This design was run with modified .lib files in place of the original ASAP7 PDK's. Gate delays, capacitances and power were changed (see the excerpt below), so these are not the results of the original ASAP7. The PDK's .lef, .gds and wire RC files are unchanged.

**src/rtl/ps2_pkg.sv**
```systemverilog
// Shared definitions for the PS/2 keyboard receiver: frame FSM states,
// scan-code prefix bytes and frame geometry.
package ps2_pkg;

  // Device-to-host frame phases (the start bit is consumed by the IDLE exit).
  typedef enum logic [1:0] {
    IDLE,
    DATA,
    PARITY,
    STOP
  } ps2_state_t;

  // Scan-code set 2 prefixes: extended key and key release.
  localparam logic [7:0] PS2_EXT   = 8'hE0;
  localparam logic [7:0] PS2_BREAK = 8'hF0;

  // start + 8 data + parity + stop
  localparam int PS2_FRAME_BITS = 11;
  localparam int PS2_DATA_BITS  = PS2_FRAME_BITS - 3;

  // PS/2 uses odd parity: data bits plus parity bit must hold an odd number of ones.
  function automatic logic odd_parity_ok(input logic [7:0] data, input logic par);
    return ^{data, par};
  endfunction

endpackage

```
**src/rtl/ps2_sync_filter.sv**
```systemverilog
// Brings a raw, asynchronous PS/2 clock pin into the system clock domain,
// rejects glitches shorter than FILTER_LEN cycles and emits a one-cycle
// pulse on every accepted 1->0 transition of the filtered level.
module ps2_sync_filter #(
  parameter int FILTER_LEN = 8
) (
  input  logic clock,
  input  logic resetn,
  input  logic pin,
  output logic fall
);

  localparam int            CW   = (FILTER_LEN > 1) ? $clog2(FILTER_LEN) : 1;
  localparam logic [CW-1:0] LAST = CW'(FILTER_LEN - 1);

  logic          meta;
  logic          sync;
  logic          level;
  logic [CW-1:0] cnt;

  // Two-flop synchronizer; the idle level of a PS/2 line is high.
  always_ff @(posedge clock) begin
    // NOTE: sequential state uses non-blocking assignments so every flop samples pre-edge values.
    if (!resetn) begin
      meta <= 1'b1;
      sync <= 1'b1;
    end else begin
      meta <= pin;
      sync <= meta;
    end
  end

  // Accept a new level only after FILTER_LEN consecutive differing samples; flag the falls.
  always_ff @(posedge clock) begin
    if (!resetn) begin
      level <= 1'b1;
      cnt   <= '0;
      fall  <= 1'b0;
    end else begin
      fall <= 1'b0;
      if (sync == level) begin
        cnt <= '0;
      end else if (cnt == LAST) begin
        level <= sync;
        cnt   <= '0;
        fall  <= ~sync;
      end else begin
        cnt <= cnt + CW'(1);
      end
    end
  end

endmodule

```
**src/rtl/ps2_key_receiver.sv**
```systemverilog
// PS/2 device-to-host keyboard receiver. Deserializes 11-bit frames, checks
// start/parity/stop framing, folds E0 (extended) and F0 (release) prefixes
// into flags and reports one scan code per key event with a one-cycle strobe.
// Optional feature: define PS2_TIMEOUT_EN to abort frames whose PS/2 clock
// stalls for TIMEOUT_CYC system cycles (hot-plug / lost-edge recovery).
module ps2_key_receiver
  import ps2_pkg::*;
#(
  parameter int FILTER_LEN = 8
`ifdef PS2_TIMEOUT_EN
  ,
  parameter int TIMEOUT_CYC = 50000
`endif
) (
  input  logic       clock,
  input  logic       resetn,
  input  logic       ps2_clk,
  input  logic       ps2_dat,
  output logic [7:0] ps2_received,
  output logic       key_valid,
  output logic       key_break,
  output logic       key_ext,
  output logic       frame_err,
  output logic       busy
);

  localparam logic [2:0] LAST_BIT = 3'(PS2_DATA_BITS - 1);

  logic       fall;
  logic       dat_meta;
  logic       dat_sync;
  logic       timeout;
  ps2_state_t state;
  logic [2:0] bit_cnt;
  logic [7:0] shift;
  logic       par_bit;
  logic       ext_flag;
  logic       brk_flag;

  ps2_sync_filter #(
    .FILTER_LEN(FILTER_LEN)
  ) u_clk_filter (
    .clock (clock),
    .resetn(resetn),
    .pin   (ps2_clk),
    .fall  (fall)
  );

  // Data pin only needs synchronizing: the device holds it stable across the
  // whole clock-low phase, and the filtered fall arrives well inside that window.
  always_ff @(posedge clock) begin
    if (!resetn) begin
      dat_meta <= 1'b1;
      dat_sync <= 1'b1;
    end else begin
      dat_meta <= ps2_dat;
      dat_sync <= dat_meta;
    end
  end

`ifdef PS2_TIMEOUT_EN
  localparam int TW = $clog2(TIMEOUT_CYC + 1);

  logic [TW-1:0] idle_cnt;

  // Count system cycles since the last PS/2 clock fall while a frame is open.
  always_ff @(posedge clock) begin
    if (!resetn || state == IDLE || fall) begin
      idle_cnt <= '0;
    end else if (!timeout) begin
      idle_cnt <= idle_cnt + TW'(1);
    end
  end

  // A fall in the same cycle restarts the count, so it overrides the abort.
  assign timeout = (idle_cnt == TW'(TIMEOUT_CYC - 1)) && !fall;
`else
  assign timeout = 1'b0;
`endif

  // Frame FSM, prefix folding and registered key-event outputs.
  always_ff @(posedge clock) begin
    if (!resetn) begin
      state        <= IDLE;
      bit_cnt      <= '0;
      shift        <= '0;
      par_bit      <= 1'b0;
      ext_flag     <= 1'b0;
      brk_flag     <= 1'b0;
      ps2_received <= '0;
      key_valid    <= 1'b0;
      key_break    <= 1'b0;
      key_ext      <= 1'b0;
      frame_err    <= 1'b0;
    end else begin
      key_valid <= 1'b0;
      frame_err <= 1'b0;
      if (timeout) begin
        state     <= IDLE;
        bit_cnt   <= '0;
        frame_err <= 1'b1;
        ext_flag  <= 1'b0;
        brk_flag  <= 1'b0;
      end else if (fall) begin
        unique case (state)
          IDLE: begin
            // A high "start" bit is line noise or a lost frame tail: stay put.
            if (!dat_sync) begin
              state   <= DATA;
              bit_cnt <= '0;
            end
          end
          DATA: begin
            shift   <= {dat_sync, shift[7:1]};
            bit_cnt <= bit_cnt + 3'd1;
            if (bit_cnt == LAST_BIT) begin
              state <= PARITY;
            end
          end
          PARITY: begin
            par_bit <= dat_sync;
            state   <= STOP;
          end
          STOP: begin
            state <= IDLE;
            if (dat_sync && odd_parity_ok(shift, par_bit)) begin
              if (shift == PS2_EXT) begin
                ext_flag <= 1'b1;
              end else if (shift == PS2_BREAK) begin
                brk_flag <= 1'b1;
              end else begin
                ps2_received <= shift;
                key_break    <= brk_flag;
                key_ext      <= ext_flag;
                key_valid    <= 1'b1;
                ext_flag     <= 1'b0;
                brk_flag     <= 1'b0;
              end
            end else begin
              // A corrupted byte may have been the key code the prefixes belonged to.
              frame_err <= 1'b1;
              ext_flag  <= 1'b0;
              brk_flag  <= 1'b0;
            end
          end
          default: state <= IDLE;
        endcase
      end
    end
  end

  assign busy = (state != IDLE);

endmodule

```
**config.mk**
```make
export PLATFORM = asap7
export DESIGN_NAME = ps2_key_receiver
export DESIGN_NICKNAME = d
export VERILOG_FILES = /design/src/rtl/ps2_pkg.sv /design/src/rtl/ps2_sync_filter.sv /design/src/rtl/ps2_key_receiver.sv
export SDC_FILE = /design/constraint.sdc
export NUM_CORES = 1
export LEC_CHECK = 0
export BUFFER_PORTS_ARGS = -buffer_cell BUFx2_ASAP7_75t_R
export CAP_MARGIN = 20
export CORE_UTILIZATION = 45
export CORNER = TC
export CTS_BUF_LIST = BUFx8_ASAP7_75t_R BUFx16f_ASAP7_75t_R
export CTS_CLUSTER_SIZE = 25
export DETAILED_ROUTE_END_ITERATION = 12
export PLACE_DENSITY = 0.74
export SYNTH_ARGS = -nofsm -noshare
export SYNTH_HDL_FRONTEND = slang
export SYNTH_HIERARCHICAL = 1
export SYNTH_MINIMUM_KEEP_SIZE = 0
export SYNTH_SLANG_ARGS = --single-unit
export TC_NLDM_LIB_FILES = /design/modified/asap7sc7p5t_AO_RVT_TT_nldm_211120.lib /design/modified/asap7sc7p5t_INVBUF_RVT_TT_nldm_220122.lib /design/modified/asap7sc7p5t_OA_RVT_TT_nldm_211120.lib /design/modified/asap7sc7p5t_SIMPLE_RVT_TT_nldm_211120.lib /design/modified/asap7sc7p5t_SEQ_RVT_TT_nldm_220123.lib
```
**constraint.sdc**
```tcl
# times in ps, capacitances in fF
create_clock -name clock -period 240 [get_ports clock]
set_input_delay 24 -clock clock [delete_from_list [all_inputs] [get_ports clock]]
set_output_delay 24 -clock clock [all_outputs]
set_load 1 [all_outputs]
```
**asap7_excerpts/config.mk**
```make
# Some lines of asap7/config.mk
# The design's config.mk overrides what is set with ?=.
export DONT_USE_CELLS          = *x1p*_ASAP7* *xp*_ASAP7*
export DONT_USE_CELLS          += SDF* ICG*
export IO_PLACER_H             ?= M4
export IO_PLACER_V             ?= M5
export MIN_ROUTING_LAYER       ?= M2
export MIN_CLK_ROUTING_LAYER   ?= M4
export MAX_ROUTING_LAYER       ?= M7
```
**asap7_excerpts/tech.lef**
```lef
# Some lines of asap7/lef/asap7_tech_1x_201209.lef
LAYER M2
  TYPE ROUTING ;
  DIRECTION HORIZONTAL ;
  WIDTH 0.018 ;
  PITCH 0.045 0.036 ;
END M2
LAYER M3
  TYPE ROUTING ;
  DIRECTION VERTICAL ;
  PITCH 0.036 ;
  WIDTH 0.018 ;
END M3
LAYER M4
  TYPE ROUTING ;
  DIRECTION HORIZONTAL ;
  PITCH 0.048 ;
  WIDTH 0.024 ;
END M4
LAYER M5
  TYPE ROUTING ;
  DIRECTION VERTICAL ;
  PITCH 0.048 ;
  WIDTH 0.024 ;
END M5
LAYER M6
  TYPE ROUTING ;
  DIRECTION HORIZONTAL ;
  PITCH 0.064 ;
  WIDTH 0.032 ;
END M6
LAYER M7
  TYPE ROUTING ;
  DIRECTION VERTICAL ;
  PITCH 0.064 ;
  WIDTH 0.032 ;
  TYPE ROUTING ;
  DIRECTION VERTICAL ;
END M7
# Some lines of asap7/lef/asap7sc7p5t_28_R_1x_220121a.lef
SITE asap7sc7p5t
  CLASS CORE ;
  SIZE 0.054 BY 0.270 ;
END asap7sc7p5t
```
**asap7_excerpts/setRC.tcl**
```tcl
# Some lines of asap7/setRC.tcl
# Resistance in kohm and capacitance in fF, per um of wire. Final timing uses extracted values instead.
set_layer_rc -layer M2 -resistance 4.62311E-02 -capacitance 1.84542E-01
set_layer_rc -layer M3 -resistance 3.63251E-02 -capacitance 1.53955E-01
set_layer_rc -layer M4 -resistance 2.03083E-02 -capacitance 1.89434E-01
set_layer_rc -layer M5 -resistance 1.93005E-02 -capacitance 1.71593E-01
set_layer_rc -layer M6 -resistance 1.18619E-02 -capacitance 1.76146E-01
set_layer_rc -layer M7 -resistance 1.25311E-02 -capacitance 1.47030E-01
set_wire_rc -signal -resistance 3.23151E-02 -capacitance 1.73323E-01
set_wire_rc -clock -resistance 5.13971E-02 -capacitance 1.44549E-01
```
**asap7_excerpts/modified/cells.lib**
```liberty
/* modified .lib (not the original values) */
/* Excerpt of the modified library that the flow read. Cells: for some kinds of gate, the type with
   the most total area after synthesis of the first run. It also covers part of the worst setup path
   after synthesis of the first run. Delay tables are given for some arcs of that path, cut to the
   rows and columns near its slews and loads. Where several tables fit an arc's edges, the slowest
   sets its delay; tables that set no delay on this path are left out. Further tables are examples,
   with their first few index points only. All files have the units and conditions of the first.
   Other cells, attributes and tables are omitted. */
/* /design/modified/asap7sc7p5t_AO_RVT_TT_nldm_211120.lib (modified) */
library (asap7sc7p5t_AO_RVT_TT_nldm_211120) {
  delay_model : table_lookup;
  capacitive_load_unit (1,ff);
  leakage_power_unit : "1pW";
  time_unit : "1ps";
  voltage_unit : "1V";
  nom_voltage : 0.7;
  lu_table_template (delay_template_7x7_x1) {
    variable_1 : input_net_transition;
    variable_2 : total_output_net_capacitance;
  }
  cell (AO21x1_ASAP7_75t_R) {
    area : 0.08748;
    leakage_power () {
      value : 103.133;
    }
    pin (Y) {
      direction : output;
      function : "(A1 * A2) + (B)";
      timing () {
        related_pin : "B";
        timing_sense : positive_unate;
        timing_type : combinational;
        when : "(!A1 * A2)";
        cell_fall (delay_template_7x7_x1) {
          index_1 ("10, 20, 40, 80");
          index_2 ("0.72, 1.44");
          values ( \
            "18.3085, 20.8412", \
            "20.4324, 22.9483", \
            "24.0216, 26.6223", \
            "29.1737, 31.895" \
          );
        }
      }
    }
    pin (A1) {
      direction : input;
      capacitance : 0.583826;
      rise_capacitance : 0.583826;
      fall_capacitance : 0.574853;
    }
    pin (A2) {
      direction : input;
      capacitance : 0.598521;
      rise_capacitance : 0.598521;
      fall_capacitance : 0.59809;
    }
    pin (B) {
      direction : input;
      capacitance : 0.599274;
      rise_capacitance : 0.592735;
      fall_capacitance : 0.599274;
    }
  }
}
/* /design/modified/asap7sc7p5t_INVBUF_RVT_TT_nldm_220122.lib (modified) */
library (asap7sc7p5t_INVBUF_RVT_TT_nldm_211120) {
  lu_table_template (delay_template_7x7_x1) {
    variable_1 : input_net_transition;
    variable_2 : total_output_net_capacitance;
  }
  power_lut_template (power_template_7x7_x1) {
    variable_1 : input_transition_time;
    variable_2 : total_output_net_capacitance;
  }
  cell (BUFx2_ASAP7_75t_R) {
    area : 0.0729;
    leakage_power () {
      value : 69.5773;
    }
    pin (Y) {
      direction : output;
      function : "A";
    }
    pin (A) {
      direction : input;
      capacitance : 0.673192;
      rise_capacitance : 0.673192;
      fall_capacitance : 0.67313;
    }
  }
  cell (BUFx3_ASAP7_75t_R) {
    area : 0.08748;
    pin (Y) {
      direction : output;
      function : "A";
      timing () {
        related_pin : "A";
        timing_sense : positive_unate;
        timing_type : combinational;
        cell_rise (delay_template_7x7_x1) {
          index_1 ("5, 10, 20");
          index_2 ("2.88, 5.76");
          values ( \
            "11.8878, 14.7161", \
            "13.0671, 15.8936", \
            "15.2563, 18.0639" \
          );
        }
      }
    }
    pin (A) {
      direction : input;
      capacitance : 0.793283;
      rise_capacitance : 0.793283;
      fall_capacitance : 0.793253;
    }
  }
  cell (INVx1_ASAP7_75t_R) {
    area : 0.04374;
    leakage_power () {
      value : 37.8575;
    }
    pin (Y) {
      direction : output;
      function : "!A";
      internal_power () {
        related_pin : "A";
        rise_power (power_template_7x7_x1) {
          index_1 ("5, 10");
          index_2 ("0.72, 1.44");
          values ( \
            "0.091182, 0.0935678", \
            "0.0871777, 0.0894285" \
          );
        }
      }
    }
    pin (A) {
      direction : input;
      capacitance : 0.781109;
      rise_capacitance : 0.781109;
      fall_capacitance : 0.780755;
    }
  }
  cell (INVx2_ASAP7_75t_R) {
    area : 0.05832;
    pin (Y) {
      direction : output;
      function : "!A";
      timing () {
        related_pin : "A";
        timing_sense : negative_unate;
        timing_type : combinational;
        cell_fall (delay_template_7x7_x1) {
          index_1 ("10, 20, 40");
          index_2 ("1.44, 2.88");
          values ( \
            "5.3361, 7.18274", \
            "7.00442, 9.4735", \
            "9.19785, 12.6105" \
          );
        }
      }
    }
    pin (A) {
      direction : input;
      capacitance : 1.50294;
      rise_capacitance : 1.50294;
      fall_capacitance : 1.50143;
    }
  }
}
/* /design/modified/asap7sc7p5t_OA_RVT_TT_nldm_211120.lib (modified) */
library (asap7sc7p5t_OA_RVT_TT_nldm_211120) {
  lu_table_template (delay_template_7x7_x1) {
    variable_1 : input_net_transition;
    variable_2 : total_output_net_capacitance;
  }
  power_lut_template (power_template_7x7_x1) {
    variable_1 : input_transition_time;
    variable_2 : total_output_net_capacitance;
  }
  cell (OA211x2_ASAP7_75t_R) {
    area : 0.11664;
    leakage_power () {
      value : 166.368;
    }
    pin (Y) {
      direction : output;
      function : "(A1 * B * C) + (A2 * B * C)";
      timing () {
        related_pin : "A2";
        timing_sense : positive_unate;
        timing_type : combinational;
        cell_rise (delay_template_7x7_x1) {
          index_1 ("10, 20, 40");
          index_2 ("1.44, 2.88, 5.76");
          values ( \
            "28.5602, 32.9463, 40.2575", \
            "31.79, 36.2091, 43.5125", \
            "37.7447, 42.1045, 49.4262" \
          );
        }
      }
      internal_power () {
        related_pin : "C";
        when : "(!A1 * A2 * B)";
        rise_power (power_template_7x7_x1) {
          index_1 ("5, 10, 20");
          index_2 ("1.44, 2.88, 5.76");
          values ( \
            "0.173328, 0.179022, 0.186296", \
            "0.171513, 0.177335, 0.185108", \
            "0.17022, 0.175595, 0.182902" \
          );
        }
      }
    }
    pin (A1) {
      direction : input;
      capacitance : 0.541782;
      rise_capacitance : 0.536267;
      fall_capacitance : 0.541782;
    }
    pin (A2) {
      direction : input;
      capacitance : 0.573768;
      rise_capacitance : 0.573483;
      fall_capacitance : 0.573768;
    }
    pin (B) {
      direction : input;
      capacitance : 0.437131;
      rise_capacitance : 0.437131;
      fall_capacitance : 0.430179;
    }
    pin (C) {
      direction : input;
      capacitance : 0.448944;
      rise_capacitance : 0.448944;
      fall_capacitance : 0.4394;
    }
  }
}
/* /design/modified/asap7sc7p5t_SIMPLE_RVT_TT_nldm_211120.lib (modified) */
library (asap7sc7p5t_SIMPLE_RVT_TT_nldm_211120) {
  lu_table_template (delay_template_7x7_x1) {
    variable_1 : input_net_transition;
    variable_2 : total_output_net_capacitance;
  }
  cell (AND3x1_ASAP7_75t_R) {
    area : 0.08748;
    leakage_power () {
      value : 78.5928;
    }
    pin (Y) {
      direction : output;
      function : "(A * B * C)";
      timing () {
        related_pin : "A";
        timing_sense : positive_unate;
        timing_type : combinational;
        cell_rise (delay_template_7x7_x1) {
          index_1 ("5, 10");
          index_2 ("0.72, 1.44, 2.88");
          values ( \
            "15.9893, 18.7505, 23.4726", \
            "16.9353, 19.731, 24.3988" \
          );
        }
      }
    }
    pin (A) {
      direction : input;
      capacitance : 0.572062;
      rise_capacitance : 0.571429;
      fall_capacitance : 0.572062;
    }
    pin (B) {
      direction : input;
      capacitance : 0.536425;
      rise_capacitance : 0.536425;
      fall_capacitance : 0.524868;
    }
    pin (C) {
      direction : input;
      capacitance : 0.535721;
      rise_capacitance : 0.535721;
      fall_capacitance : 0.523099;
    }
  }
  cell (NAND2x1_ASAP7_75t_R) {
    area : 0.08748;
    leakage_power () {
      value : 52.9166;
    }
    pin (Y) {
      direction : output;
      function : "(!A) + (!B)";
      timing () {
        related_pin : "A";
        timing_sense : negative_unate;
        timing_type : combinational;
        cell_rise (delay_template_7x7_x1) {
          index_1 ("10, 20, 40");
          index_2 ("0.72, 1.44, 2.88");
          values ( \
            "10.5205, 13.184, 18.1971", \
            "13.7031, 16.3164, 21.3916", \
            "18.5584, 22.0287, 27.9663" \
          );
        }
      }
    }
    pin (A) {
      direction : input;
      capacitance : 0.960478;
      rise_capacitance : 0.960478;
      fall_capacitance : 0.925352;
    }
    pin (B) {
      direction : input;
      capacitance : 0.960621;
      rise_capacitance : 0.959178;
      fall_capacitance : 0.960621;
    }
  }
  cell (NOR2x1_ASAP7_75t_R) {
    area : 0.08748;
    leakage_power () {
      value : 81.2422;
    }
    pin (Y) {
      direction : output;
      function : "(!A * !B)";
      timing () {
        related_pin : "A";
        timing_sense : negative_unate;
        timing_type : combinational;
        cell_rise (delay_template_7x7_x1) {
          index_1 ("5, 10");
          index_2 ("0.72, 1.44");
          values ( \
            "6.64724, 8.65669", \
            "7.72415, 9.74946" \
          );
        }
      }
    }
    pin (A) {
      direction : input;
      capacitance : 0.841142;
      rise_capacitance : 0.809544;
      fall_capacitance : 0.841142;
    }
    pin (B) {
      direction : input;
      capacitance : 0.854431;
      rise_capacitance : 0.854431;
      fall_capacitance : 0.852356;
    }
  }
  cell (OR3x1_ASAP7_75t_R) {
    area : 0.08748;
    leakage_power () {
      value : 71.1263;
    }
    pin (Y) {
      direction : output;
      function : "(A) + (B) + (C)";
    }
    pin (A) {
      direction : input;
      capacitance : 0.579679;
      rise_capacitance : 0.579679;
      fall_capacitance : 0.577624;
    }
    pin (B) {
      direction : input;
      capacitance : 0.542001;
      rise_capacitance : 0.530908;
      fall_capacitance : 0.542001;
    }
    pin (C) {
      direction : input;
      capacitance : 0.542281;
      rise_capacitance : 0.530154;
      fall_capacitance : 0.542281;
    }
  }
  cell (OR3x2_ASAP7_75t_R) {
    area : 0.10206;
    pin (Y) {
      direction : output;
      function : "(A) + (B) + (C)";
      timing () {
        related_pin : "C";
        timing_sense : positive_unate;
        timing_type : combinational;
        cell_fall (delay_template_7x7_x1) {
          index_1 ("5, 10, 20");
          index_2 ("2.88, 5.76, 11.52");
          values ( \
            "44.2821, 51.7529, 64.2458", \
            "45.5644, 53.0177, 65.5258", \
            "47.854, 55.345, 67.8419" \
          );
        }
      }
    }
    pin (A) {
      direction : input;
      capacitance : 0.579631;
      rise_capacitance : 0.579631;
      fall_capacitance : 0.578903;
    }
    pin (B) {
      direction : input;
      capacitance : 0.54009;
      rise_capacitance : 0.528946;
      fall_capacitance : 0.54009;
    }
    pin (C) {
      direction : input;
      capacitance : 0.568861;
      rise_capacitance : 0.557517;
      fall_capacitance : 0.568861;
    }
  }
  cell (XNOR2x2_ASAP7_75t_R) {
    area : 0.16038;
    leakage_power () {
      value : 203.422;
    }
    pin (Y) {
      direction : output;
      function : "(A * B) + (!A * !B)";
      timing () {
        related_pin : "A";
        timing_sense : positive_unate;
        timing_type : combinational;
        when : "B";
        cell_rise (delay_template_7x7_x1) {
          index_1 ("5, 10");
          index_2 ("1.44, 2.88, 5.76");
          values ( \
            "14.0768, 16.4524, 20.5322", \
            "14.819, 17.1943, 21.2749" \
          );
        }
      }
    }
    pin (A) {
      direction : input;
      capacitance : 1.04074;
      rise_capacitance : 1.03618;
      fall_capacitance : 1.04074;
    }
    pin (B) {
      direction : input;
      capacitance : 1.00617;
      rise_capacitance : 1.00617;
      fall_capacitance : 0.894274;
    }
  }
}
/* /design/modified/asap7sc7p5t_SEQ_RVT_TT_nldm_220123.lib (modified) */
library (asap7sc7p5t_SEQ_RVT_TT_nldm_220123) {
  lu_table_template (delay_template_7x7) {
    variable_1 : input_net_transition;
    variable_2 : total_output_net_capacitance;
  }
  power_lut_template (passive_power_template_7x1) {
    variable_1 : input_transition_time;
  }
  cell (DFFHQNx1_ASAP7_75t_R) {
    area : 0.2916;
    leakage_power () {
      value : 195.276;
    }
    pin (QN) {
      direction : output;
      function : "IQN";
      timing () {
        related_pin : "CLK";
        timing_sense : non_unate;
        timing_type : rising_edge;
        cell_fall (delay_template_7x7) {
          index_1 ("5, 10");
          index_2 ("0.72, 1.44, 2.88");
          values ( \
            "32.2315, 35.9467, 41.8509", \
            "33.4661, 37.1802, 43.085" \
          );
        }
      }
    }
    pin (CLK) {
      direction : input;
      capacitance : 0.531704;
      rise_capacitance : 0.531403;
      fall_capacitance : 0.531704;
      internal_power () {
        when : "(!D * !QN)";
        fall_power (passive_power_template_7x1) {
          index_1 ("5, 10, 20");
          values ( \
            "0.728773, 0.724414, 0.716923" \
          );
        }
      }
    }
    pin (D) {
      direction : input;
      capacitance : 0.625881;
      rise_capacitance : 0.625881;
      fall_capacitance : 0.622391;
    }
    ff (IQN,IQNN) {
      clocked_on : "CLK";
      next_state : "!D";
    }
  }
}
```
The following results are with the modified .lib, not the original.
### Cells and area after synthesis of the first run, for the excerpt's cell types

Cells by type
* DFFHQNx1: count 37, total area 10.789 µm²
* OA211x2: count 23, total area 2.683 µm²
* INVx1: count 37, total area 1.618 µm²
* NAND2x1: count 15, total area 1.312 µm²
* AO21x1: count 13, total area 1.137 µm²
* XNOR2x2: count 7, total area 1.123 µm²
* AND3x1: count 7, total area 0.612 µm²
* BUFx2: count 5, total area 0.364 µm²
* OR3x1: count 4, total area 0.350 µm²
* NOR2x1: count 2, total area 0.175 µm²
* OR3x2: count 1, total area 0.102 µm²
* BUFx3: count 1, total area 0.087 µm²
* INVx2: count 1, total area 0.058 µm²
* other types (15): count 28, total area 3.397 µm²
* all cells: count 181, total area 23.809 µm²

### Cell delays on the worst setup path before layout of the first run

OpenSTA, ideal clock, no wires.

* path kind: reg2reg
* launch clock arrival: 0.0 ps

Arc by arc
* DFFHQNx1: timing arc CLK to QN, transitions rise to fall, input transition 0.0 ps, load 0.78 fF, cell delay 31.3 ps
* INVx1: timing arc A to Y, transitions fall to rise, input transition 13.7 ps, load 4.61 fF, cell delay 18.7 ps
* INVx2: timing arc A to Y, transitions rise to fall, input transition 31.3 ps, load 1.22 fF, cell delay 7.8 ps
* OR3x2: timing arc C to Y, transitions fall to fall, input transition 8.2 ps, load 3.94 fF, cell delay 47.9 ps
* AO21x1: timing arc B to Y, transitions fall to fall, input transition 26.3 ps, load 1.11 fF, cell delay 22.9 ps
* OR4x2: timing arc D to Y, transitions fall to fall, input transition 10.5 ps, load 2.44 fF, cell delay 56.3 ps
* NAND2x1: timing arc A to Y, transitions fall to rise, input transition 23.7 ps, load 1.37 fF, cell delay 17.1 ps
* BUFx3: timing arc A to Y, transitions rise to rise, input transition 18.9 ps, load 5.67 fF, cell delay 17.7 ps
* OA211x2: timing arc A2 to Y, transitions rise to rise, input transition 14.0 ps, load 0.63 fF, cell delay 27.4 ps

* data arrival time: 247.1 ps
* required time: 225.6 ps
* slack: -21.5 ps

The following results are with the modified .lib, not the original.
==> summary.txt, run 1 <==
Run status
  – Status: finished with violations
  – Failing checks: negative setup slack

Setup path
  – WP data required: 267 ps
  – Critical Path AT: 269 ps
  – Max stage delay cell, worst path: OR4x2
  – Max incr delay on CP: 55 ps
  – Critical-path cell list: INVx2 > INVx2 > OR3x2 > AO21x1 > OR4x2 > BUFx6f > AO21x1 > OA211x2
  – CP startpoint kind: flip-flop
  – Critical Path Fanout Max: 10
  – Critical Path Sink Type: flip-flop
  – WS Path Type: flip-flop to flip-flop

Clocking
  – Clk slew on worst S/H paths: 11 ps
  – CTS Hold Buffers Added: 0
  – CTS H-tree lvls: 2
  – Skew-Pair Late Insertion Delay: 32 ps
  – CTS tree: built
  – CTS Buf Count: 5
  – CTS sink cnt: 37
  – CTS max path bufs: 2
  – Clk root buf: BUFx8

Timing
  – Worst-Margin Slew: 85.6 ps
  – Crit path time final: 242 ps
  – Final period utilization: 101%
  – Max Slew Vio Count: 0
  – Post-route setup slack: -1.94 ps
  – Fmax: 4130 MHz
  – # setup viols final: 10
  – Final hold violations: 0
  – Worst clock skew: 1.78 ps
  – Unrepaired setup endpoints after global routing: true
  – Final hold slack: 4.23 ps
  – Worst slew margin: 73.3%

Detailed routing
  – Vias per cell: 5.57
  – WL/cell: 1.26 um
  – Routed Antenna Nets: 0
  – WL final: 331 um
  – DRC Markers: 0
  – Iteration-0 DRC Markers: 25
  – Router iterations before antenna repair: 3
  – Via count: 1,465

Power
  – Psw: 72.1 uW
  – Leak: 0.0238 uW
  – Register share of total power: 60.6%
  – Combinational group share of total power: 1.4%
  – Net Sw Frac: 18.4%
  – Clock share of power: 38.0%
  – Internal power: 319 uW
  – Maximum VDD drop: 2.91 mV
  – PD cells: 13,800 mW/mm2

Placed design
  – Placed cell areas: 27.2 um2
  – Placed cells: 255
  – IO buf count: 16
  – GPL Wtd Cong: 0.502
  – Hpwl dp: 247 um
  – Pre-CTS setup slack: -0.793 ps

Die
  – Row count: 26
  – Initial Utilization: 46.9%
  – Die Wd: 9.27 um
  – Die area: 86.0 um2
  – Die Span Y: 9.27 um
  – # IOs: 17
  – Core area: 50.8 um2

Logic synthesis
  – Share of the synthesized area in the top cell type: 45.3%
  – Synthesized area: 23.8 um2
  – Syn_area_per_cell: 0.132 um2
  – Post-synthesis register bit count: 37
  – Distinct cells, synth: 28
  – Mapped Nets: 185
  – Post-synth top area cell: DFFHQNx1
  – Async set or reset register ratio after synthesis: 0%
  – Gate Count Post-Synth: 181
  – Sequential share of the synthesized area: 45.3%
  – Number of synthesis warnings: 33
  – Top cells by area, synth: DFFHQNx1, OA211x2, INVx1
  – Top FF cell, synth: DFFHQNx1

Job
  – Max Cap Violations: 0

Finish
  – Layout fillers: 269
  – Layout cell share with drive strength beyond 1: 40.8%
  – Finished Cell Area: 28.3 um2
  – Final net count: 214
  – Register area: 10.8 um2
  – Area taken by multi-input logic gates: 10.6 um2
  – Area delta synth->final: 18.9%
  – Finished Layout Cells: 263
  – Diode count: 0

Worst hold path
  – Hold WC Path Type: input pin to flip-flop

Global routing
  – Gr ovfl total: 0
  – Largest net degree at the start of global routing: 38
  – GRT Util Overall: 5.18%
  – Wire length of the first global-routing pass: 571 um
  – Vias in the first global route: 1,408
-- synthesized netlist by cell type, types with 3 or more instances --
cell type / count
OR3x1: 4
NAND2x1: 15
INVx1: 37
XOR2x2: 4
DFFHQNx1: 37
XNOR2x2: 7
AND3x1: 7
AO21x1: 13
OA21x2: 4
AND4x1: 4
AND2x2: 3
BUFx2: 5
OA211x2: 23
-- per-stage QoR --
| step | total power, uW | TNS [ps] | util [%] |
|---|---|---|---|
| 3_3_place_gp | 248 | 0 | 53.5 |
| 4_1_cts | 393 | -4.03 | 55.7 |
| 6_report | 391 | -11.2 | 55.7 |
| 2_1_floorplan | 246 | -155 | - |
| 3_5_place_dp | 248 | -2.23 | 53.5 |
| 5_1_grt | 399 | -56.9 | 55.7 |
-- logic make-up (layout without fill, tap and decap cells) --
kind of cell	Yosys count	in the layout	share of synthesized area, %
buf+inv	46	76	10.2
compound gates	45	45	20.5
simple gates	42	42	16.6
flops	37	37	45.3
xor+xnor	11	11	7.41
-- routing by layer --
| layer | vias up | global-route usage [%] | wire length (um) |
|---|---|---|---|
| M1 | 652 | - | - |
| M2 | 768 | 10.7 | 144 |
| M3 | 36 | 10.1 | 159 |
| M4 | 9 | 2.27 | 20 |
| M5 | 0 | 2.37 | 8 |
| M6 | 0 | 0 | 0 |
| M7 | - | 0 | 0 |
-- sequential cells by signal (all words and copies together) (netlist names) --
name / count
state: 2
key_break: 1
dat_meta: 1
par_bit: 1
shift: 8
u_clk_filter/meta: 1
bit_cnt: 3
key_valid: 1
brk_flag: 1
key_ext: 1
dat_sync: 1
u_clk_filter/sync: 1
ps2_received: 8
u_clk_filter/level: 1
frame_err: 1
u_clk_filter/cnt: 3
u_clk_filter/fall: 1
ext_flag: 1
-- worst paths after layout --
path	from	endpoint	slack (ps)	cells after the start
worst max-delay path	u_clk_filter/fall	ps2_received[0]	-2	8
worst min-delay path	ps2_clk	u_clk_filter/meta	4	3
worst min register to register	u_clk_filter/meta	u_clk_filter/sync	32	1
worst max register to register	u_clk_filter/fall	ps2_received[0]	-2	8
-- cell type report --
cell class                 instances  area share (%)
clock inverter                     2           0.309
multi-input combinational         98            37.4
sequential                        37            38.2
timing repair buffer              30            9.06
clock buffer                       6            3.71
tap                               52            5.36
inverter                          38            5.97
-- worst max-delay path, delay by kind of cell (launching register included) --
family                 cells  cell delay, ps
AO/OA/AOI/OAI              3              74
buffers and inverters      3              32
flip-flops                 1              38
AND/OR/NAND/NOR            2              92
-- what timing repair did --
action	4_1_cts	5_1_grt
setup buffers	0	0
gates resized for setup	0	0
pin swaps	1	0
setup endpoints to repair	10	10
-- power by group through the flow --
stage,combinational (uW),sequential (uW),clock (uW)
global placement,5.53,242,0
finish,5.48,237,149
floorplan,4.30,242,0
CTS,5.60,237,150
detailed placement,5.56,242,0
global route,5.85,237,156
-- cell usage in the layout (no fill, tap or decap), drive strengths merged, types with 2 or more instances in the layout --
cell	count
AND2	3
AND3	8
AND4	4
AO21	13
BUF	36
DFFHQN	37
INV	40
NAND2	15
NOR2	3
OA21	4
OA211	23
OR3	5
OR4	2
XNOR2	7
XOR2	4
(Power assumes the default switching activity.)
==> run 2: changes to the inputs <==
--- a/config.mk
+++ b/config.mk
@@ -12,7 +12,7 @@
 export CTS_BUF_LIST = BUFx8_ASAP7_75t_R BUFx16f_ASAP7_75t_R
 export CTS_CLUSTER_SIZE = 25
 export DETAILED_ROUTE_END_ITERATION = 12
-export PLACE_DENSITY = 0.74
+export PLACE_DENSITY = 0.72
 export SYNTH_ARGS = -nofsm -noshare
 export SYNTH_HDL_FRONTEND = slang
 export SYNTH_HIERARCHICAL = 1
==> constraint.sdc (replaced) <==
# times in ps, capacitances in fF
create_clock -name clock -period 275 [get_ports clock]
set_input_delay 27.5 -clock clock [delete_from_list [all_inputs] [get_ports clock]]
set_output_delay 27.5 -clock clock [all_outputs]
set_load 1 [all_outputs]
The following results are with the modified .lib, not the original.
==> summary.txt, run 2 (same netlist as run 1, synthesis figures left out) <==
Timing
  – Crit path time final: 261 ps (was 242 ps)
  – Worst-Margin Slew: 107 ps (was 85.6 ps)
  – Setup TNS: 0 ps (was -11.2 ps)
  – Worst clock skew: 1.94 ps (was 1.78 ps)
  – Fmax: 3830 MHz (was 4130 MHz)
  – Max Slew Vio Count: 0 (unchanged)
  – # setup viols final: 0 (was 10)
  – Worst slew margin: 66.6% (was 73.3%)
  – Final hold violations: 0 (unchanged)
  – Final period utilization: 95.0% (was 101%)
  – Unrepaired setup endpoints after global routing: false (was true)

Finish
  – Diode count: 0 (unchanged)
  – Area delta synth->final: 15.4% (was 18.9%)
  – Layout Utilization: 54.1% (was 55.7%)
  – Finished Layout Cells: 254 (was 263)
  – Largest registers: ps2_received (8), shift (8) (unchanged)
  – Layout fillers: 264 (was 269)
  – Finished Cell Area: 27.5 um2 (was 28.3 um2)
  – Final net count: 205 (was 214)
  – Layout cell share with drive strength beyond 1: 38.1% (was 40.8%)
  – Most frequent cells in the layout: INVx1, DFFHQNx1, OA211x2, BUFx2, NAND2x1 (unchanged)

Clocking
  – Skew-Pair Late Insertion Delay: 32 ps (about the same)
  – CTS H-tree lvls: 2 (unchanged)
  – CTS tree: built (unchanged)
  – CTS max path bufs: 2 (unchanged)
  – Post-CTS Setup Bufs: 0 (unchanged)
  – Clk root buf: BUFx8 (unchanged)
  – CTS Buf Count: 5 (unchanged)
  – CTS sink cnt: 37 (unchanged)
  – Post-cts gate resize count: 0 (unchanged)
  – Clk slew on worst S/H paths: 11 ps (about the same)
  – CTS Hold Buffers Added: 0 (unchanged)

Placed design
  – GPL Wtd Cong: 0.495 (was 0.502)
  – Placed cell areas: 26.2 um2 (was 27.2 um2)
  – Hpwl dp: 236 um (was 247 um)
  – IO buf count: 16 (unchanged)
  – Placed cells: 246 (was 255)

Job
  – Max Cap Violations: 0 (unchanged)

Worst hold path
  – Hold path depth: 3 (unchanged)
  – Hold WC Path Type: input pin to flip-flop (unchanged)

Global routing
  – Wire length of the first global-routing pass: 568 um (was 571 um)
  – Vias in the first global route: 1,375 (was 1,408)
  – GRT Util Overall: 5.08% (was 5.18%)
  – Largest net degree at the start of global routing: 38 (unchanged)
  – Gr ovfl total: 0 (unchanged)

Setup path
  – Depth of the most critical reg-to-reg path: 7 (was 8)
  – WP data required: 297 ps (was 267 ps)
  – Max stage delay cell, worst path: OR4x2 (unchanged)
  – CP startpoint kind: flip-flop (unchanged)
  – Critical Path Sink Type: flip-flop (unchanged)
  – Max incr delay on CP: 55 ps (about the same)
  – Buffers and inverters on the worst path: 2 (was 3)
  – Critical Path AT: 283 ps (was 269 ps)
  – Worst path top cell family by delay: simple AND/OR/NAND/NOR gates (unchanged)
  – Critical-path cell list: INVx1 > INVx2 > OR3x2 > AO21x1 > OR4x2 > NAND2x1 > OA211x2 (was INVx2 > INVx2 > OR3x2 > AO21x1 > OR4x2 > BUFx6f > AO21x1 > OA211x2)
  – Levels on crit path: 7 (was 8)
  – Worst R2R Setup Slack: 14 ps (was -2 ps)
  – Critical Path Fanout Max: 11 (was 10)
  – WS Path Type: flip-flop to flip-flop (unchanged)

Detailed routing
  – Vias per cell: 5.94 (was 5.57)
  – Router iterations before antenna repair: 2 (was 3)
  – DRC Markers: 0 (unchanged)
  – Routed Antenna Nets: 0 (unchanged)
  – WL/cell: 1.32 um (was 1.26 um)
  – Iteration-0 DRC Markers: 16 (was 25)
  – WL final: 336 um (was 331 um)
  – Via count: 1,509 (was 1,465)

Power
  – Leak: 0.0226 uW (was 0.0238 uW)
  – Maximum VDD drop: 3.24 mV (was 2.91 mV)
  – PD cells: 12,800 mW/mm2 (was 13,800 mW/mm2)
  – Power, Total: 353 uW (was 391 uW)

Run status
  – Status: complete, no violations (was finished with violations)

Die
  – # IOs: 17 (unchanged)
  – Die area: 86.0 um2 (unchanged)
  – Initial Utilization: 46.9% (unchanged)
  – Die Wd: 9.27 um (unchanged)
  – Die Span Y: 9.27 um (unchanged)
  – Core area: 50.8 um2 (unchanged)
  – Row count: 26 (unchanged)
==> run 2: cell count changes in the layout (fill, tap and decap cells not counted) <==
cell,previous run,this run
BUFx3,11,5
BUFx6f,3,0
BUFx8,6,7
DFFHQNx1,36,37
DFFHQNx2,1,0
INVx1,38,37
==> run 2: worst paths after layout <==
| path | startpoint | end |
|---|---|---|
| max | u_clk_filter/fall | ps2_received[5] |
| min | ps2_clk | u_clk_filter/meta |
| max reg2reg | u_clk_filter/fall | ps2_received[5] |
| min reg2reg | u_clk_filter/meta | u_clk_filter/sync |
==> run 2: final cells by class <==
cell class              count  area [um2]  area share (%)
clock inverters             1      0.0583           0.212
clock buffers               7        1.22            4.46
repair buffers             21        1.60            5.84
well taps                  52        1.52            5.52
inverters                  38        1.68            6.10
flip-flops and latches     37        10.8            39.3
multi-input cells          98        10.6            38.6
==> run 2: metrics by stage <==
stage | setup WS, ps | hold WS (ps)
after floorplan | 13.5 | 24.5
after global placement | 15.0 | 33.4
after detailed placement | 13.1 | 33.7
after CTS | 14.7 | 6.98
after global routing | 7.41 | 7.46
final | 13.8 | 7.18
==> run 2: routing by layer <==
metal | up-vias | track usage, % | wire length [um]
M1 | 634 | - | -
M2 | 815 | 11.3 | 144
M3 | 49 | 9.74 | 164
M4 | 11 | 2.27 | 22
M5 | 0 | 1.48 | 5
M6 | 0 | 0 | 0
M7 | - | 0 | 0
==> run 2: tightest hold or removal path: stages <==
cell and delay [ps]:
BUFx2 10, INVx1 4, NAND2x1 6
==> run 2: power by group <==
| group | switching [uW] | total, uW | internal, uW |
|---|---|---|---|
| logic | 3.21 | 4.84 | 1.62 |
| registers | 1.03 | 207 | 206 |
| clock network | 59.4 | 141 | 82.0 |
| total | 63.6 | 353 | 289 |
==> run 3: changes to the inputs <==
--- a/config.mk
+++ b/config.mk
@@ -12,6 +12,7 @@
 export CTS_BUF_LIST = BUFx8_ASAP7_75t_R BUFx16f_ASAP7_75t_R
 export CTS_CLUSTER_SIZE = 25
 export DETAILED_ROUTE_END_ITERATION = 12
+export GPL_TIMING_DRIVEN = 0
 export PLACE_DENSITY = 0.72
 export SYNTH_ARGS = -nofsm -noshare
 export SYNTH_HDL_FRONTEND = slang
The following results are with the modified .lib, not the original.
==> summary.txt, run 3 (same netlist as run 1, synthesis figures left out) <==
Timing
  – # setup viols final: 0 (unchanged)
  – Worst clock skew: 1.87 ps (was 1.94 ps)
  – Fmax: 3700 MHz (was 3830 MHz)
  – Worst slew margin: 84.1% (was 66.6%)
  – Crit path time final: 271 ps (was 261 ps)
  – Worst-Margin Slew: 51.0 ps (was 107 ps)
  – Setup TNS: 0 ps (unchanged)
  – Final period utilization: 98.4% (was 95.0%)
  – Max Slew Vio Count: 0 (unchanged)
  – Final hold violations: 0 (unchanged)
  – Unrepaired setup endpoints after global routing: false (unchanged)

Power
  – Maximum VDD drop: 3.67 mV (was 3.24 mV)
  – PD cells: 12,300 mW/mm2 (was 12,800 mW/mm2)
  – Leak: 0.0228 uW (was 0.0226 uW)

Die
  – Core area: 50.8 um2 (unchanged)
  – Row count: 26 (unchanged)
  – Initial Utilization: 46.9% (unchanged)
  – Die Span Y: 9.27 um (unchanged)
  – Die Wd: 9.27 um (unchanged)
  – # IOs: 17 (unchanged)
  – Die area: 86.0 um2 (unchanged)

Placed design
  – Placed cell areas: 26.5 um2 (was 26.2 um2)
  – IO buf count: 16 (unchanged)
  – GPL Wtd Cong: 0.512 (was 0.495)
  – Hpwl dp: 259 um (was 236 um)

Clocking
  – Clk slew on worst S/H paths: 11 ps (about the same)
  – CTS Buf Count: 5 (unchanged)
  – CTS sink cnt: 37 (unchanged)
  – CTS H-tree lvls: 2 (unchanged)
  – Skew-Pair Late Insertion Delay: 32 ps (about the same)
  – CTS max path bufs: 2 (unchanged)
  – Clk root buf: BUFx8 (unchanged)
  – CTS tree: built (unchanged)

Finish
  – Finished Cell Area: 27.6 um2 (was 27.5 um2)
  – Most frequent cells in the layout: INVx1, DFFHQNx1, OA211x2, BUFx2, NAND2x1 (unchanged)
  – Area delta synth->final: 16.0% (was 15.4%)
  – Diode count: 0 (unchanged)
  – Most common cell after layout, fill and taps aside: INVx1
  – Layout cell share with drive strength beyond 1: 39.2% (was 38.1%)
  – Final net count: 208 (was 205)
  – Largest registers: ps2_received (8), shift (8) (unchanged)

Run status
  – Status: complete, no violations (unchanged)

Setup path
  – Critical Path Sink Type: flip-flop (unchanged)
  – WS Path Type: flip-flop to flip-flop (unchanged)
  – Critical Path AT: 293 ps (was 283 ps)
  – WP data required: 297 ps (about the same)
  – CP startpoint kind: flip-flop (unchanged)
  – Critical Path Fanout Max: 10 (was 11)

Worst hold path
  – Hold WC Path Type: input pin to flip-flop (unchanged)

Detailed routing
  – Routed Antenna Nets: 0 (unchanged)
  – DRC Markers: 0 (unchanged)
  – WL/cell: 1.33 um (was 1.32 um)
  – Via count: 1,478 (was 1,509)
  – Vias per cell: 5.77 (was 5.94)
  – Iteration-0 DRC Markers: 36 (was 16)
  – WL final: 341 um (was 336 um)
  – Router iterations before antenna repair: 4 (was 2)

Global routing
  – GRT Util Overall: 5.08% (about the same)
  – Vias in the first global route: 1,335 (was 1,375)
  – Largest net degree at the start of global routing: 11 (was 38)
  – Wire length of the first global-routing pass: 563 um (was 568 um)
  – Gr ovfl total: 0 (unchanged)

Job
  – Max Cap Violations: 0 (unchanged)
## run 3: final timing paths
check | startpoint | end | slack [ps] | cells past startpoint
hold / removal | ps2_clk | u_clk_filter/meta | 7 | 3
hold reg to reg | dat_meta | dat_sync | 33 | 1
setup / recovery | state[0] | ps2_received[2] | 4 | 6
setup reg to reg | state[0] | ps2_received[2] | 4 | 6
## run 3: repair_timing
action,4_1_cts,5_1_grt
setup buffers,0,0
hold buffers,0,0
setup endpoints to repair,0,10
resized for setup,0,2
## run 3: worst max-delay path: stages, from the launching register on
cell      delay (ps)
DFFHQNx2          54
OR3x2             55
AO21x1            24
OR4x2             57
NAND2x1           18
BUFx3             18
OA211x2           30
## run 3: layout make-up
cell class | count | area [um2]
Timing Repair Buffer | 16 | 1.17
Inverter | 38 | 1.69
Clock inverter | 1 | 0.0437
Clock buffer | 6 | 1.05
Sequential cell | 37 | 10.8
Multi-Input combinational cell | 98 | 10.6
Buffer | 8 | 0.744
Tap cell | 52 | 1.52
Fill cell | 282 | 23.2
## run 3: where the power goes
| part | switching, uW | internal [uW] |
|---|---|---|
| Combinational | 3.55 | 2.13 |
| Clock | 57.2 | 70.5 |
| Sequential | 1.05 | 206 |
## run 3: stage by stage
step                utilization (%)  cells  setup slack (ps)  total power [uW]  hold WS [ps]
floorplan                         -    181              13.5               215          24.5
global placement               52.2    249             0.475               217          33.2
detailed placement             52.2    249             0.412               217          33.2
CTS                            54.3    256              2.54               341          7.16
global route                   54.4    256             0.585               346          6.35
finish                         54.4    256              4.49               340          7.10
## run 3: layer usage
metal	global-route usage, %	share of wire [%]	up-vias	wire (um)
M1	-	-	639	-
M2	11.7	44	779	150
M3	9.52	48	46	163
M4	2.22	6.2	14	21
M5	1.38	2.1	0	7
M6	0	0	0	0
M7	0	0	-	0
